File: src/rtl/stopwatch_pkg.sv
// stopwatch_pkg: shared definitions for the stopwatch control slice.
//   state_e        FSM state encoding (IDLE=0, RUN=1, PAUSE=2, LAP=3)
//   *_W            field widths of the hour/min/sec/ms counter datapath
//   *_MAX          largest legal value of each field
//   preset_ok()    true when a preset triple is a legal time of day
package stopwatch_pkg;

   typedef enum logic [1:0] {
      ST_IDLE  = 2'd0,
      ST_RUN   = 2'd1,
      ST_PAUSE = 2'd2,
      ST_LAP   = 2'd3
   } state_e;

   localparam int unsigned HOUR_W = 5;
   localparam int unsigned MIN_W  = 6;
   localparam int unsigned SEC_W  = 6;
   localparam int unsigned MS_W   = 10;

   localparam int unsigned HOUR_MAX = 23;
   localparam int unsigned MIN_MAX  = 59;
   localparam int unsigned SEC_MAX  = 59;
   localparam int unsigned MS_MAX   = 999;

   function automatic logic preset_ok(input logic [HOUR_W-1:0] hour,
                                      input logic [MIN_W-1:0]  min,
                                      input logic [SEC_W-1:0]  sec);
      return (hour <= HOUR_W'(HOUR_MAX)) &&
             (min  <= MIN_W'(MIN_MAX))   &&
             (sec  <= SEC_W'(SEC_MAX));
   endfunction

endpackage

File: src/rtl/stopwatch_ctrl_btn_edge.sv
// btn_edge: brings one asynchronous push-button into the clk_i domain and
// turns each rising edge into a single-cycle pulse.
//   clk_i    system clock
//   reset_i  asynchronous reset, active-low
//   btn_i    raw button level (asynchronous)
//   pulse_o  one-cycle pulse, registered, 3 cycles after the input edge;
//            a held button produces no further pulses
module btn_edge (
   input  logic clk_i,
   input  logic reset_i,
   input  logic btn_i,
   output logic pulse_o
);

   logic sync1_q;
   logic sync2_q;
   logic prev_q;

   always_ff @(posedge clk_i or negedge reset_i) begin
      if (!reset_i) begin
         sync1_q <= 1'b0;
         sync2_q <= 1'b0;
         prev_q  <= 1'b0;
         pulse_o <= 1'b0;
      end else begin
         // NOTE: non-blocking assignments make every flop sample the old
         // value of its neighbour, which is what forms the shift chain.
         sync1_q <= btn_i;
         sync2_q <= sync1_q;
         prev_q  <= sync2_q;
         pulse_o <= sync2_q & ~prev_q;
      end
   end

endmodule

File: src/rtl/stopwatch_ctrl.sv
// stopwatch_ctrl: control/sequencing for the ms/sec/min/hour stopwatch.
// Turns buttons into run/clear/load commands, generates the ms tick,
// registers the preset values and drives the display.
//   clk_i, reset_i                  clock, asynchronous active-low reset
//   btn_start/lap/clr/load_i        raw button levels
//   hour/min/sec_set_i              preset values for load
//   hour/min/sec/ms_i               live counter values
//   run_o, tick_o                   counter enable level, ms advance pulse
//   clear_o, load_o, err_o          one-cycle command / rejection pulses
//   hour/min/sec_ld_o               registered preset values
//   state_o                         FSM state code
//   disp_hour/min/sec/ms_o          display values (1-cycle latency)
// Build option STOPWATCH_LAP_EN: when defined, the LAP state and the frozen
// lap display exist; otherwise btn_lap_i is unused and LAP is unreachable.
module stopwatch_ctrl
   import stopwatch_pkg::*;
#(
   parameter int unsigned CLK_HZ  = 100_000_000,
   parameter int unsigned TICK_HZ = 1000,
   parameter int unsigned DIV_W   = 17
) (
   input  logic              clk_i,
   input  logic              reset_i,
   input  logic              btn_start_i,
   input  logic              btn_lap_i,
   input  logic              btn_clr_i,
   input  logic              btn_load_i,
   input  logic [HOUR_W-1:0] hour_set_i,
   input  logic [MIN_W-1:0]  min_set_i,
   input  logic [SEC_W-1:0]  sec_set_i,
   input  logic [HOUR_W-1:0] hour_i,
   input  logic [MIN_W-1:0]  min_i,
   input  logic [SEC_W-1:0]  sec_i,
   input  logic [MS_W-1:0]   ms_i,
   output logic              run_o,
   output logic              tick_o,
   output logic              clear_o,
   output logic              load_o,
   output logic [HOUR_W-1:0] hour_ld_o,
   output logic [MIN_W-1:0]  min_ld_o,
   output logic [SEC_W-1:0]  sec_ld_o,
   output logic              err_o,
   output logic [1:0]        state_o,
   output logic [HOUR_W-1:0] disp_hour_o,
   output logic [MIN_W-1:0]  disp_min_o,
   output logic [SEC_W-1:0]  disp_sec_o,
   output logic [MS_W-1:0]   disp_ms_o
);

   localparam int unsigned      DIV        = CLK_HZ / TICK_HZ;
   localparam logic [DIV_W-1:0] PRESC_LAST = DIV_W'(DIV - 1);

   logic start_ev, clr_ev, load_ev, lap_ev;

   btn_edge u_start (.clk_i(clk_i), .reset_i(reset_i), .btn_i(btn_start_i), .pulse_o(start_ev));
   btn_edge u_clr   (.clk_i(clk_i), .reset_i(reset_i), .btn_i(btn_clr_i),   .pulse_o(clr_ev));
   btn_edge u_load  (.clk_i(clk_i), .reset_i(reset_i), .btn_i(btn_load_i),  .pulse_o(load_ev));
`ifdef STOPWATCH_LAP_EN
   btn_edge u_lap   (.clk_i(clk_i), .reset_i(reset_i), .btn_i(btn_lap_i),   .pulse_o(lap_ev));
`else
   logic lap_unused;
   assign lap_unused = btn_lap_i;
   assign lap_ev     = 1'b0;
`endif

   state_e           state_q, next_state;
   logic             do_clear, do_load, do_err;
   logic             run_q;
   logic [DIV_W-1:0] presc_q;

   // Events are resolved strictly by priority clr > load > start > lap;
   // an event that is not valid in the current state falls through.
   always_comb begin
      // NOTE: every signal gets a default before any branch so that no path
      // leaves it unassigned, which would otherwise infer a latch.
      next_state = state_q;
      do_clear   = 1'b0;
      do_load    = 1'b0;
      do_err     = 1'b0;
      if (clr_ev) begin
         do_clear   = 1'b1;
         next_state = ST_IDLE;
      end else if (load_ev && (state_q == ST_IDLE || state_q == ST_PAUSE)) begin
         if (preset_ok(hour_set_i, min_set_i, sec_set_i)) do_load = 1'b1;
         else                                             do_err  = 1'b1;
      end else if (start_ev) begin
         next_state = (state_q == ST_RUN || state_q == ST_LAP) ? ST_PAUSE : ST_RUN;
      end else if (lap_ev && state_q == ST_RUN) begin
         next_state = ST_LAP;
      end else if (lap_ev && state_q == ST_LAP) begin
         next_state = ST_RUN;
      end
   end

   always_ff @(posedge clk_i or negedge reset_i) begin
      if (!reset_i) begin
         state_q   <= ST_IDLE;
         run_q     <= 1'b0;
         clear_o   <= 1'b0;
         load_o    <= 1'b0;
         err_o     <= 1'b0;
         hour_ld_o <= '0;
         min_ld_o  <= '0;
         sec_ld_o  <= '0;
         presc_q   <= '0;
      end else begin
         state_q <= next_state;
         run_q   <= (next_state == ST_RUN) || (next_state == ST_LAP);
         clear_o <= do_clear;
         load_o  <= do_load;
         err_o   <= do_err;
         if (do_load) begin
            hour_ld_o <= hour_set_i;
            min_ld_o  <= min_set_i;
            sec_ld_o  <= sec_set_i;
         end
         // The prescaler only advances while the counter is enabled, so a
         // pause keeps the partial ms and resume continues from it.
         if (do_clear)   presc_q <= '0;
         else if (run_q) presc_q <= (presc_q == PRESC_LAST) ? '0 : presc_q + 1'b1;
      end
   end

   assign run_o   = run_q;
   assign tick_o  = run_q && (presc_q == PRESC_LAST);
   assign state_o = state_q;

   // While staying in LAP the display registers hold the values captured on
   // entry, so they double as the lap snapshot.
   logic freeze;
`ifdef STOPWATCH_LAP_EN
   assign freeze = (state_q == ST_LAP) && (next_state == ST_LAP);
`else
   assign freeze = 1'b0;
`endif

   always_ff @(posedge clk_i or negedge reset_i) begin
      if (!reset_i) begin
         disp_hour_o <= '0;
         disp_min_o  <= '0;
         disp_sec_o  <= '0;
         disp_ms_o   <= '0;
      end else if (!freeze) begin
         disp_hour_o <= hour_i;
         disp_min_o  <= min_i;
         disp_sec_o  <= sec_i;
         disp_ms_o   <= ms_i;
      end
   end

endmodule

File: config.mk
export PLATFORM = asap7
export DESIGN_NAME = stopwatch_ctrl
export DESIGN_NICKNAME = d
export VERILOG_FILES = /design/src/rtl/stopwatch_pkg.sv /design/src/rtl/stopwatch_ctrl_btn_edge.sv /design/src/rtl/stopwatch_ctrl.sv
export SDC_FILE = /design/constraint.sdc
export NUM_CORES = 1
export LEC_CHECK = 0
export ABC_AREA = 1
export BUFFER_PORTS_ARGS = -buffer_cell BUFx2_ASAP7_75t_R
export CAP_MARGIN = 40
export CORE_AREA = 1 1 12.2 12.4
export CORNER = BC
export DETAILED_ROUTE_END_ITERATION = 8
export DIE_AREA = 0 0 13.2 13.4
export GPL_TIMING_DRIVEN = 0
export PLACE_DENSITY = 0.73
export SYNTH_ARGS = -nofsm -noshare
export SYNTH_HDL_FRONTEND = slang
export SYNTH_SLANG_ARGS = --single-unit
File: constraint.sdc
# times in ps, capacitances in fF
create_clock -name clk_i -period 325 [get_ports clk_i]
set_input_delay 97.5 -clock clk_i [delete_from_list [all_inputs] [get_ports clk_i]]
set_output_delay 97.5 -clock clk_i [all_outputs]
set_load 0.5 [all_outputs]
==> results.txt, run 1 <==
- By area, the combinational part of the netlist is dominated by simple AND/OR/NAND/NOR gates.
- Of the total synthesized cell area, the portion taken by XOR and XNOR cells is 0.009784.
- I/O pin total: 101
* Startpoint of the worst-slack reg-to-reg timing path: presc_q[0]
- The cell count after synthesis came out at 296.
- Buffers & Inverters on Critical Path: 2
- After synthesis, the cell types taking the most area are DFFASRHQNx1 (60%), NAND3x1 (7.2%), INVx1 (6.4%).
- Maximum buffer depth of the clock tree: 2
* Worst Setup End Kind: primary output
- For this block, the initial DRC count from the detailed router was 114.
- After clock tree synthesis, the flow added hold-fix buffers numbering 0.
- On the worst path, the slowest cell contributes a delay of 54 ps.
- Across all hold checks on the routed design, the worst slack comes to 28.97 ps.
- The worst path needs 298.6 ps of the cycle, external delays included.
- After global routing the overflow that remains totals 0.
- Placement row count: 41
- Of the total synthesized cell area, the portion taken by AND, OR, NAND and NOR gates is 0.2185.
* Category of the worst setup path launch point: flip-flop
- Critical path type: flip-flop to primary output
- Once layout is done, the placed cells without fillers occupy 64.46 um2.
- Dominant cell by count in the synthesized netlist: DFFASRHQNx1
- For this run, design rule violations remaining after detail routing come to 0.
- The slowest stage of the critical path is the DFFASRHQNx1 cell.
- Timing would allow up to 3349 MHz.
- Average via count per standard cell: 5.450
* Std-Cell Core Area: 123.1 um2
- Number of filler instances in the final layout: 639
- Routability-driven placement finished with a final weighted congestion of 0.5454.
- Worst supply voltage drop on vdd: 4717 uV
- The clock drives 78 sinks.
* CP most frequent cell: AND3x1
- Dividing the final minimum period by the clock period gives 0.9188.
- Routed length per placed instance: 1.468 um
- Hold Crit Start: u_load.sync1_q
- First-pass GRT wire length: 1418 um
- From synthesis to final layout, the design area changed by 31.07%.
* Run status: finished, final reports clean
* Gates resized, CTS repair: 0
- Count of endpoints failing hold in the final timing report: 0
- Total GRT Usage: 0.06162
- In this run the mean area of a mapped cell was 0.1661 um2.
- Overall power of the completed layout: 0.7243 mW
* Top post-synthesis cells by count: DFFASRHQNx1 (78), INVx1 (72), NOR2x1 (26)
- Along the worst path, the maximum fanout reaches 4.
- In this run the power density over the cells is 11,240 nW/um2.
- Hold path cells: 1
- The initial utilization of the core area, before any placement, comes to 0.3994.
- Data arrival time of the worst path: 201 ps
- Cell accounting for the most synthesized area: DFFASRHQNx1
- Pins Over Slew Limit: 0
- Post-DP HPWL: 671 um
* Tightest Pin Transition: 70.39 ps
* Arithmetic-cell share of the synthesized area counting full adders, half adders and majority gates: 0
- Area post-placement: 62.80 um2
- Largest net degree at the start of global routing: 43
- For the worst-skew pair, the clock arrives at the later sink with an insertion delay of 46 ps.
- The die covers 176.9 um2.
- For the final database, setup skew stands at 2.764 ps.
- Unique masters post-synth: 27
* TritonCTS clock tree: built
- The floorplan step set the die width to 13.20 um.
* Type of the tightest min-delay check: flip-flop to flip-flop
- Leak: 26.88 nW
- Register bit count reported by yosys: 78
- Buffers inserted during clock tree synthesis total 9.
- In this run the clock root is driven by a BUFx4.
* Final ANT Viol Nets: 0
- Antenna fix cells: 0
- Data required time of the worst path: 228 ps
* Number of global-route vias before repair: 3,212
- Broken down by cell family, the worst path's largest delay share belongs to simple AND/OR/NAND/NOR gates.
- In the synthesized netlist the async set-or-reset flop fraction comes to 1.000.
- Worst r2r dst: presc_q[11]
- Traced cell by cell, the critical path runs through NOR2x1, NAND2x1, INVx1, AND3x1, AND3x1, BUFx2.
- Top cell type's share of synthesized area: 0.6012
* Maxcap violations: 0
- Net count, final: 535
* Fraction of final layout cells with drive strength greater than 1: 0.2904
* Yosys warns: 1
- The worst register-to-register path has a setup slack of 126 ps.
* Cells on worst reg2reg path: 6
* Final-report setup violation count: 0
* Clock-pin slew on the worst setup and hold paths: 18 ps
- Setup TNS: 0 ps
- Post-synthesis instance area: 49.18 um2
- Total vias in the final route: 3,112
- Setup repair after global routing left no endpoint under its margin.
* Main synth FF type: DFFASRHQNx1
- Relative slew margins: 0.7800
* Number of buffers added for setup after CTS: 0
* Portion of the post-synthesis area used by sequential elements: 0.6012
- For this run, the detailed router's first-pass iteration total came to 3.
- Number of H-tree levels: 3
* Complex-gate fraction of the synthesized area: 0.08924
* Detailed Route WL: 838 um
* Height of the die: 13.40 um
- Count of buffers from port buffering: 99
- Terminating pin of the worst hold path: u_load.sync2_q
==> metrics by stage <==
step,util,setup slack (ps),cells
global route,0.5234,15.94,571
global placement,0.5047,75.92,554
floorplan,-,96.26,373
detailed placement,0.5099,74.01,556
finish,0.5234,26.39,571
CTS,0.5234,25.16,571
==> cell type report <==
cell class	instances	area (um2)	share of cell area
clock buffers	13	1.473	0.02285
flip-flops and latches	78	29.57	0.4587
plain buffers	6	0.7290	0.01131
multi-input cells	138	15.62	0.2423
inverters	73	3.222	0.04999
repair buffers	101	7.859	0.1219
well taps	82	2.391	0.03710
tie cells	78	3.412	0.05293
clock inverters	2	0.1895	0.002941
==> worst register-to-register path: stages, from the launching register on <==
cell	delay [ps]
DFFASRHQNx1	54
NOR2x1	25
NAND2x1	27
NOR2x2	21
NAND3x1	28
AND2x2	19
AND2x2	14
==> state kept, by name, summed over array words and instances, names as in the netlist, 5 cells and up <==
| register | count |
|---|---|
| disp_sec_o | 6 |
| disp_hour_o | 5 |
| presc_q | 17 |
| hour_ld_o | 5 |
| sec_ld_o | 6 |
| min_ld_o | 6 |
| disp_ms_o | 10 |
| disp_min_o | 6 |
==> power by group <==
part / switching (mW) / internal (mW)
logic: 0.0722 / 0.0691
registers: 0.0284 / 0.321
clock network: 0.121 / 0.113
total: 0.221 / 0.503
==> metal layers <==
metal | GRT usage | vias to the layer above | routed length, um
M7 | 0 | - | 0
M6 | 0 | 0 | 0
M5 | 0.02648 | 0 | 45
M4 | 0.04097 | 52 | 107
M3 | 0.1212 | 188 | 406
M2 | 0.1167 | 1674 | 277
M1 | - | 1198 | -
==> kinds of logic (layout without fill, tap and decap cells) <==
family,Yosys count,in the layout
and+or+nand+nor,96,96
buffers and inverters,79,195
DFF,78,78
AOI/OAI and AO/OA,39,39
xor gates and xnor gates,3,3
other,1,78
==> layout by cell type, fill, tap and decap left out, types with 3 or more instances in the layout <==
cell type	Yosys	routed
AND2x2	7	7
AND3x1	10	10
AND4x1	5	5
AO21x1	8	8
AOI21x1	5	5
BUFx2	2	103
BUFx4	0	9
DFFASRHQNx1	78	78
INVx1	72	72
NAND2x1	16	16
NAND3x1	22	22
NOR2x1	26	26
NOR3x1	3	3
OA21x2	3	3
OAI21x1	21	21
TIEHIx1	1	78
==> worst max-delay path by stage <==
stage | endpoint | cells past startpoint | start | slack, ps
3_5_place_dp | hour_ld_o[1] | 7 | sec_set_i[4] | 74
2_1_floorplan | hour_ld_o[0] | 6 | sec_set_i[4] | 96
4_1_cts | tick_o | 6 | presc_q[0] | 25
3_3_place_gp | hour_ld_o[0] | 7 | sec_set_i[4] | 76
5_1_grt | tick_o | 6 | presc_q[0] | 16
6_report | tick_o | 6 | presc_q[0] | 26
No activity file was read; power rests on OpenSTA's default activity.
==> run 2, diff against run 1 <==
Settings changed: CORE_AREA 1 1 12.2 12.4 to 1.2 1.2 12.4 12.6, DIE_AREA 0 0 13.2 13.4 to 0 0 13.6 13.8.
==> run 2 against run 1 <==
Sequential power about the same. Via count decreased by 0.48%. Power increased by 1.1%. Die area increased by 6.1%. Fmax increased by 0.16%. Clock skew decreased by 0.56 ps. Register-to-register slack got worse by 2 ps. Wire length increased by 3.1%. Setup slack improved by 0.47 ps. First-iteration DRC count decreased by 46%. Critical path type unchanged. Largest cell class unchanged. Largest power group unchanged. Highest routed layer unchanged.
==> results.txt, run 2 (synthesis results as in run 1) <==
- The combined global-route utilization of all metal layers was 0.05984 (was 0.06162).
- Setup TNS: 0 ps (unchanged)
- The worst-case clock buffer depth was 2 (unchanged).
- The number of remaining DRC errors is 0 (unchanged).
* CTS Root Buffer Type: BUFx4 (unchanged)
* Largest reg by FF count: presc_q (unchanged)
* TritonCTS clock tree: built (unchanged)
* Detailed Route WL: 864 um (was 838 um)
- The maximum vdd ir drop is 5339 uV (was 4717 uV).
* Clock-pin slew on the worst setup and hold paths: 17 ps (was 18 ps)
- Category of the worst setup path launch point: flip-flop (unchanged)
- The last weighted congestion value of the routability-driven placer came to 0.5567 (was 0.5454).
- Placement row count: 41 (unchanged)
* Commonest cells after routing, fill and taps aside: BUFx2 (102), DFFASRHQNx1 (78), TIEHIx1 (78) (was BUFx2 (103), DFFASRHQNx1 (78), TIEHIx1 (78))
- The worst slack at placement is 73.05 ps (was 74.01 ps).
- The number of setup violations in the final report is 0 (unchanged).
* Tightest Pin Transition: 127.9 ps (was 70.39 ps)
- Critical path type: flip-flop to primary output (unchanged)
* Initial core utilization: 0.3994 (unchanged)
* Num CTS Buffers: 9 (unchanged)
- Count of routing violations after the opening detailed-route iteration: 62 (was 114)
- Unrepaired setup endpoints after global routing: false (unchanged).
- The count of boundary I/O pins came to 101 (unchanged).
- The via total after detailed routing was 3,097 (was 3,112).
* Floorplan die area: 187.7 um2 (was 176.9 um2)
* Number of buffers added for setup after CTS: 0 (unchanged)
- The share of the clock period used by the worst path after layout was 0.9173 (was 0.9188).
* Fmax achieved: 3354 MHz (was 3349 MHz)
- The die boundary width is 13.60 um (was 13.20 um).
- Top Registers: presc_q (17), disp_ms_o (10) (unchanged)
- Clock latency on the worst-skew pair: 46 ps (about the same)
- The maximum clock skew at final layout came to 2.207 ps (was 2.764 ps).
- The number of global-route vias before repair came to 3,143 (was 3,212).
- The post-detailed-placement cell area is 62.48 um2 (was 62.80 um2).
- The post-cts repair resize count came to 0 (unchanged).
* Count of buffers from port buffering: 99 (unchanged)
- The kind of capture point of the worst setup path is a primary output (unchanged).
- The required time at the worst-slack endpoint is 228 ps (about the same).
* CP most frequent cell: AND3x1 (unchanged)
- Final ANT Viol Nets: 0 (unchanged)
- The least setup slack across all paths after layout was 26.86 ps (was 26.39 ps).
- The total grt overflow was 0 (unchanged).
- The design area is 64.22 um2 (was 64.46 um2).
- Critical Path Slowest Stage Cell: DFFASRHQNx1 (unchanged)
- The most common library cell in the layout ignoring fill and taps is BUFx2 (unchanged).
- Largest fanout on the critical path: 4 (unchanged)
* First-pass GRT wire length: 1446 um (was 1418 um)
* Run status: finished, final reports clean (unchanged)
- The number of buffers inserted for hold repair after clock tree synthesis came to 0 (unchanged).
- The detailed-placement wirelength estimate was 690.9 um (was 671 um).
- The number of max-capacitance violations reported is 0 (unchanged).
- The number of optimization iterations in the first detailed-route pass was 3 (unchanged).
- The data arrival time at the worst-slack endpoint came to 201 ps (about the same).
- The maximum number of pins on one net before global-route repair is 41 (was 43).
* Layout-stage area growth over the synthesis result: 30.60% (was 31.07%)
- The total number of nets in the final design came to 534 (was 535).
- Pins Over Slew Limit: 0 (unchanged)
- Type of the tightest min-delay check: flip-flop to flip-flop (unchanged)
- The antenna diode count is 0 (unchanged).
- The number of H-tree levels was 3 (unchanged).
* Fraction of final layout cells with drive strength greater than 1: 0.2889 (was 0.2904)
- Height of the die: 13.80 um (was 13.40 um)
- Relative slew margins: 0.6003 (was 0.7800)
* Routed length per placed instance: 1.516 um (was 1.468 um)
- The final count of hold timing violations was 0 (unchanged).
- Average via count per standard cell: 5.433 (was 5.450)
- The number of flip-flops under the largest register name came to 17 (unchanged).
- The origin of the worst min-delay path was u_start.sync1_q (was u_load.sync1_q).
- Startpoint of the worst-slack reg-to-reg timing path: presc_q[0] (unchanged)
- Total clock sinks: 78 (unchanged)
- Leak: 26.64 nW (was 26.88 nW)
* Cell Chain, Critical Path: NOR2x1, NAND2x1, INVx1, AND3x1, AND3x1, BUFx2 (unchanged)
* CP startpoint: presc_q[0] (unchanged)
- The number of filler instances in the final layout was 644 (was 639).
- The largest stage delay on the critical path came to 54 ps (about the same).
- The final critical delay including setup and external delays was 298.1 ps (was 298.6 ps).
* Areal power density over the cells: 11,400 nW/um2 (was 11,240 nW/um2)
- Std-Cell Core Area: 123.1 um2 (unchanged)
==> run 2: layout make-up <==
type | count | area, um2 | share of cell area
Clock buffer | 13 | 1.575 | 0.02452
Tap cell | 82 | 2.391 | 0.03723
Inverter | 73 | 3.222 | 0.05017
Tie cell | 78 | 3.412 | 0.05312
Sequential cell | 78 | 29.57 | 0.4604
Multi-Input combinational cell | 138 | 15.62 | 0.2431
Clock inverter | 2 | 0.1750 | 0.002724
Timing Repair Buffer | 100 | 7.538 | 0.1174
Buffer | 6 | 0.7290 | 0.01135
==> run 2: path summary, 6_finish.rpt <==
check	endpoint	slack, ps	cells past startpoint
worst min-delay path	u_start.sync2_q	30	1
max in group asynchronous	presc_q[12]	180	2
worst min register to register	u_start.sync2_q	30	1
min in group asynchronous	disp_hour_o[4]	74	1
worst max register to register	presc_q[11]	125	6
worst max-delay path	tick_o	27	6
==> run 2: layer usage <==
layer	vias to the layer above	wire length [um]	track usage
M1	1196	-	-
M5	0	50	0.02957
M2	1680	296	0.1166
M6	0	0	0
M3	161	420	0.1167
M7	-	0	0
M4	60	97	0.03389
==> run 2: report_power, final <==
group          switching [mW]  leakage (nW)  total, mW  internal, mW
sequential             0.0285          8.83      0.350         0.322
clock                   0.120          1.39      0.242         0.122
combinational          0.0723          16.4      0.140        0.0677
total                   0.221          26.6      0.732         0.511
==> run 2: critical path: cells and delay by family (launching register included) <==
kind	cells	cell delay, ps
flops	1	54
simple gates	4	78
buf+inv	2	22
==> run 2: metrics by stage <==
stage / hold WS [ps] / utilization / cells / power [mW]
final: 29.77 / 0.5215 / 570 / 0.7321
after detailed placement: 31.39 / 0.5073 / 555 / 0.5001
after CTS: 30.27 / 0.5215 / 570 / 0.7404
after floorplan: 30.83 / - / 373 / 0.4292
after global routing: 31.22 / 0.5215 / 570 / 0.7613
after global placement: 31.00 / 0.5047 / 554 / 0.4962
==> run 3, diff against run 2 <==
Settings changed: ABC_CLOCK_PERIOD_IN_PS from default to 325, PLACE_DENSITY 0.73 to default.
==> run 3 against run 2 <==
Fmax decreased by 1.2%. Via count decreased by 1.7%. Combinational power about the same. Critical path type unchanged. Worst hold slack got worse by 0.63 ps. Clock skew increased by 1.3 ps. Largest cell class unchanged. Sequential cell count unchanged.
==> results.txt, run 3 (synthesis results as in run 1) <==
- Fraction of final layout cells with drive strength greater than 1: 0.2918 (was 0.2889)
- The number of buffers inserted by port buffering came to 99 (unchanged).
* Switching share of power: 0.3412 (was 0.3013)
* Critical Path Slowest Stage Cell: DFFASRHQNx1 (unchanged)
* Commonest cells after routing, fill and taps aside: BUFx2 (101), DFFASRHQNx1 (78), TIEHIx1 (78) (was BUFx2 (102), DFFASRHQNx1 (78), TIEHIx1 (78))
- Detailed Route WL: 860 um (was 864 um)
- The worst-case clock buffer depth came to 2 (unchanged).
- The vertical die dimension was 13.80 um (unchanged).
- Most common library cell in the layout ignoring fill and taps: BUFx2 (unchanged)
- Antenna fix cells: 0 (unchanged)
- Top Family by Delay on Critical Path: simple AND/OR/NAND/NOR gates (unchanged)
- Maxcap violations: 0 (unchanged)
- Data arrival time of the worst path: 204 ps (was 201 ps)
- DRT Pass-1 Iters: 2 (was 3)
- Gates resized, CTS repair: 0 (unchanged)
- The number of global-route vias before repair was 3,033 (was 3,143).
- Part of the total power dissipated in combinational logic: 0.196 (was 0.191)
* Area used by multi-input combinational logic: 15.62 um2 (unchanged)
- The final count of hold timing violations was 0 (unchanged).
- Worst Hold Slack: 29.14 ps (was 29.77 ps)
- Total vias in the final route: 3,043 (was 3,097)
- Unrepaired setup endpoints after global routing: false (unchanged)
* Layout-stage area growth over the synthesis result: 31.78% (was 30.60%)
* Overall power of the completed layout: 0.7176 mW (was 0.7321 mW)
- Final estimated routing congestion in global placement: 0.5113 (was 0.5567)
* CP most frequent cell: AND3x1 (unchanged)
* Category of the worst setup path launch point: flip-flop (unchanged)
- The setup TNS was 0 ps (unchanged).
- Number of buffers added for setup after CTS: 0 (unchanged)
- The maximum clock skew at final layout is 3.537 ps (was 2.207 ps).
- TritonCTS clock tree: built (unchanged)
- The register clock-pin slew on the reported worst setup and hold paths is 22 ps (was 17 ps).
- Top Registers: presc_q (17), disp_ms_o (10) (unchanged)
* Final ANT Viol Nets: 0 (unchanged)
- Share of the clock period used by the worst path: 0.9289 (was 0.9173)
* Count of routing violations after the opening detailed-route iteration: 48 (was 62)
- Floorplan die area: 187.7 um2 (unchanged)
- The kind of capture point of the worst setup path is a primary output (unchanged).
- The number of placed instances, taps included is 556 (was 555).
* Hold_buf cts: 0 (unchanged)
* Total gr overflow: 0 (unchanged)
- The buffers plus inverters on the worst setup path is 2 (unchanged).
- The register-to-register setup slack was 125 ps (about the same).
* Internal Pwr Total: 0.4728 mW (was 0.5114 mW)
- Clock power share: 0.318 (was 0.330)
- The capture instance of the worst register-to-register path is presc_q[11] (unchanged).
- Biggest cell delay along the critical path: 55 ps (was 54 ps)
- The average via count per standard cell came to 5.320 (was 5.433).
- Number of H-tree levels: 3 (unchanged)
- Run status: finished, final reports clean (unchanged)
* Total clock sinks: 78 (unchanged)
- Cell Chain, Critical Path: NOR2x1, NAND2x1, INVx1, AND3x1, AND3x1, BUFx2 (unchanged)
- The core area was 123.1 um2 (unchanged).
- The root buffer cell is BUFx4 (unchanged).
- Largest fanout on the critical path: 4 (unchanged)
- The register name with the most flops was presc_q (unchanged).
- The origin of the critical flop-to-flop path was presc_q[0] (unchanged).
- Net count, final: 535 (was 534)
* Placement row count: 41 (unchanged)
- Post-DP HPWL: 685.2 um (was 690.9 um)
- The number of remaining DRC errors came to 0 (unchanged).
- Worst path depth: 6 (unchanged)
- Width of the die: 13.60 um (unchanged)
- Relative slew margins: 0.6905 (was 0.6003)
- The maximum vdd ir drop was 4666 uV (was 5339 uV).
- Largest net degree at the start of global routing: 28 (was 41)
- The number of filler instances in the final layout is 689 (was 644).
- The switching power came to 0.2448 mW (was 0.2206 mW).
- The worst setup path endpoint is tick_o (unchanged).
* Clock latency on the worst-skew pair: 49 ps (was 46 ps)
- Max reg flops: 17 (unchanged)
* Tightest Pin Transition: 99.03 ps (was 127.9 ps)
* FF+latch area: 29.57 um2 (unchanged)
- The count of boundary I/O pins was 101 (unchanged).
- Total GRT Usage: 0.05929 (was 0.05984)
- The final critical delay including setup and external delays came to 301.9 ps (was 298.1 ps).
- Cells on worst reg2reg path: 6 (unchanged)
- The required time at the worst-slack endpoint is 228 ps (about the same).
- The startpoint of the worst setup timing path was presc_q[0] (unchanged).
* Areal power density over the cells: 11,070 nW/um2 (was 11,400 nW/um2)
- The post-layout instance count excluding filler cells came to 572 (was 570).
* First-pass GRT wire length: 1415 um (was 1446 um)
- The clock buffer count from CTS was 9 (unchanged).
* Routed length per placed instance: 1.503 um (was 1.516 um)
- The max-slew violation count is 0 (unchanged).
* Type of the tightest min-delay check: flip-flop to flip-flop (unchanged)
- The leakage power of the design is 26.78 nW (was 26.64 nW).
- The number of setup violations in the final report was 0 (unchanged).
* Initial core utilization: 0.3994 (unchanged)
* Fmax achieved: 3312 MHz (was 3354 MHz)
- Reg power frac: 0.486 (was 0.478)
- Critical path type: flip-flop to primary output (unchanged)
[run 3: worst min-delay path by stage]
stage	from	end	depth (start not counted)
after floorplan	u_clr.sync1_q	u_clr.sync2_q	1
after CTS	u_clr.sync1_q	u_clr.sync2_q	1
after detailed placement	u_load.sync1_q	u_load.sync2_q	1
after global placement	u_start.sync1_q	u_start.sync2_q	1
after global routing	u_start.sync1_q	u_start.sync2_q	1
final	u_clr.sync1_q	u_clr.sync2_q	1
[run 3: final cells by class]
class	instances	area share
Multi-Input combinational cell	138	0.2409
Sequential cell	78	0.4562
Clock buffer	9	0.01417
Tie cell	78	0.05264
Timing Repair Buffer	101	0.1213
Buffer	6	0.01125
Inverter	73	0.04972
Clock inverter	7	0.01687
Tap cell	82	0.03690
[run 3: metal layers]
| layer | GRT usage | vias up | wire (um) |
|---|---|---|---|
| M7 | 0 | - | 0 |
| M6 | 0 | 0 | 0 |
| M5 | 0.03259 | 2 | 53 |
| M4 | 0.03797 | 59 | 97 |
| M3 | 0.1044 | 145 | 388 |
| M2 | 0.1223 | 1638 | 320 |
| M1 | - | 1199 | - |
[run 3: power groups by stage]
| stage | clock network, mW | logic [mW] | registers [mW] |
|---|---|---|---|
| after floorplan | 0 | 0.0743 | 0.355 |
| after global placement | 0 | 0.139 | 0.358 |
| after detailed placement | 0 | 0.143 | 0.358 |
| after CTS | 0.234 | 0.143 | 0.349 |
| after global routing | 0.244 | 0.151 | 0.352 |
| final | 0.228 | 0.141 | 0.349 |
[run 3: per-stage QoR]
stage / area (um2) / setup WS, ps / util
after floorplan: 52.55 / 96.26 / -
after global placement: 62.15 / 75.20 / 0.5047
after detailed placement: 62.80 / 73.56 / 0.5099
after CTS: 64.81 / 22.02 / 0.5263
after global routing: 64.81 / 15.05 / 0.5263
final: 64.81 / 23.10 / 0.5263
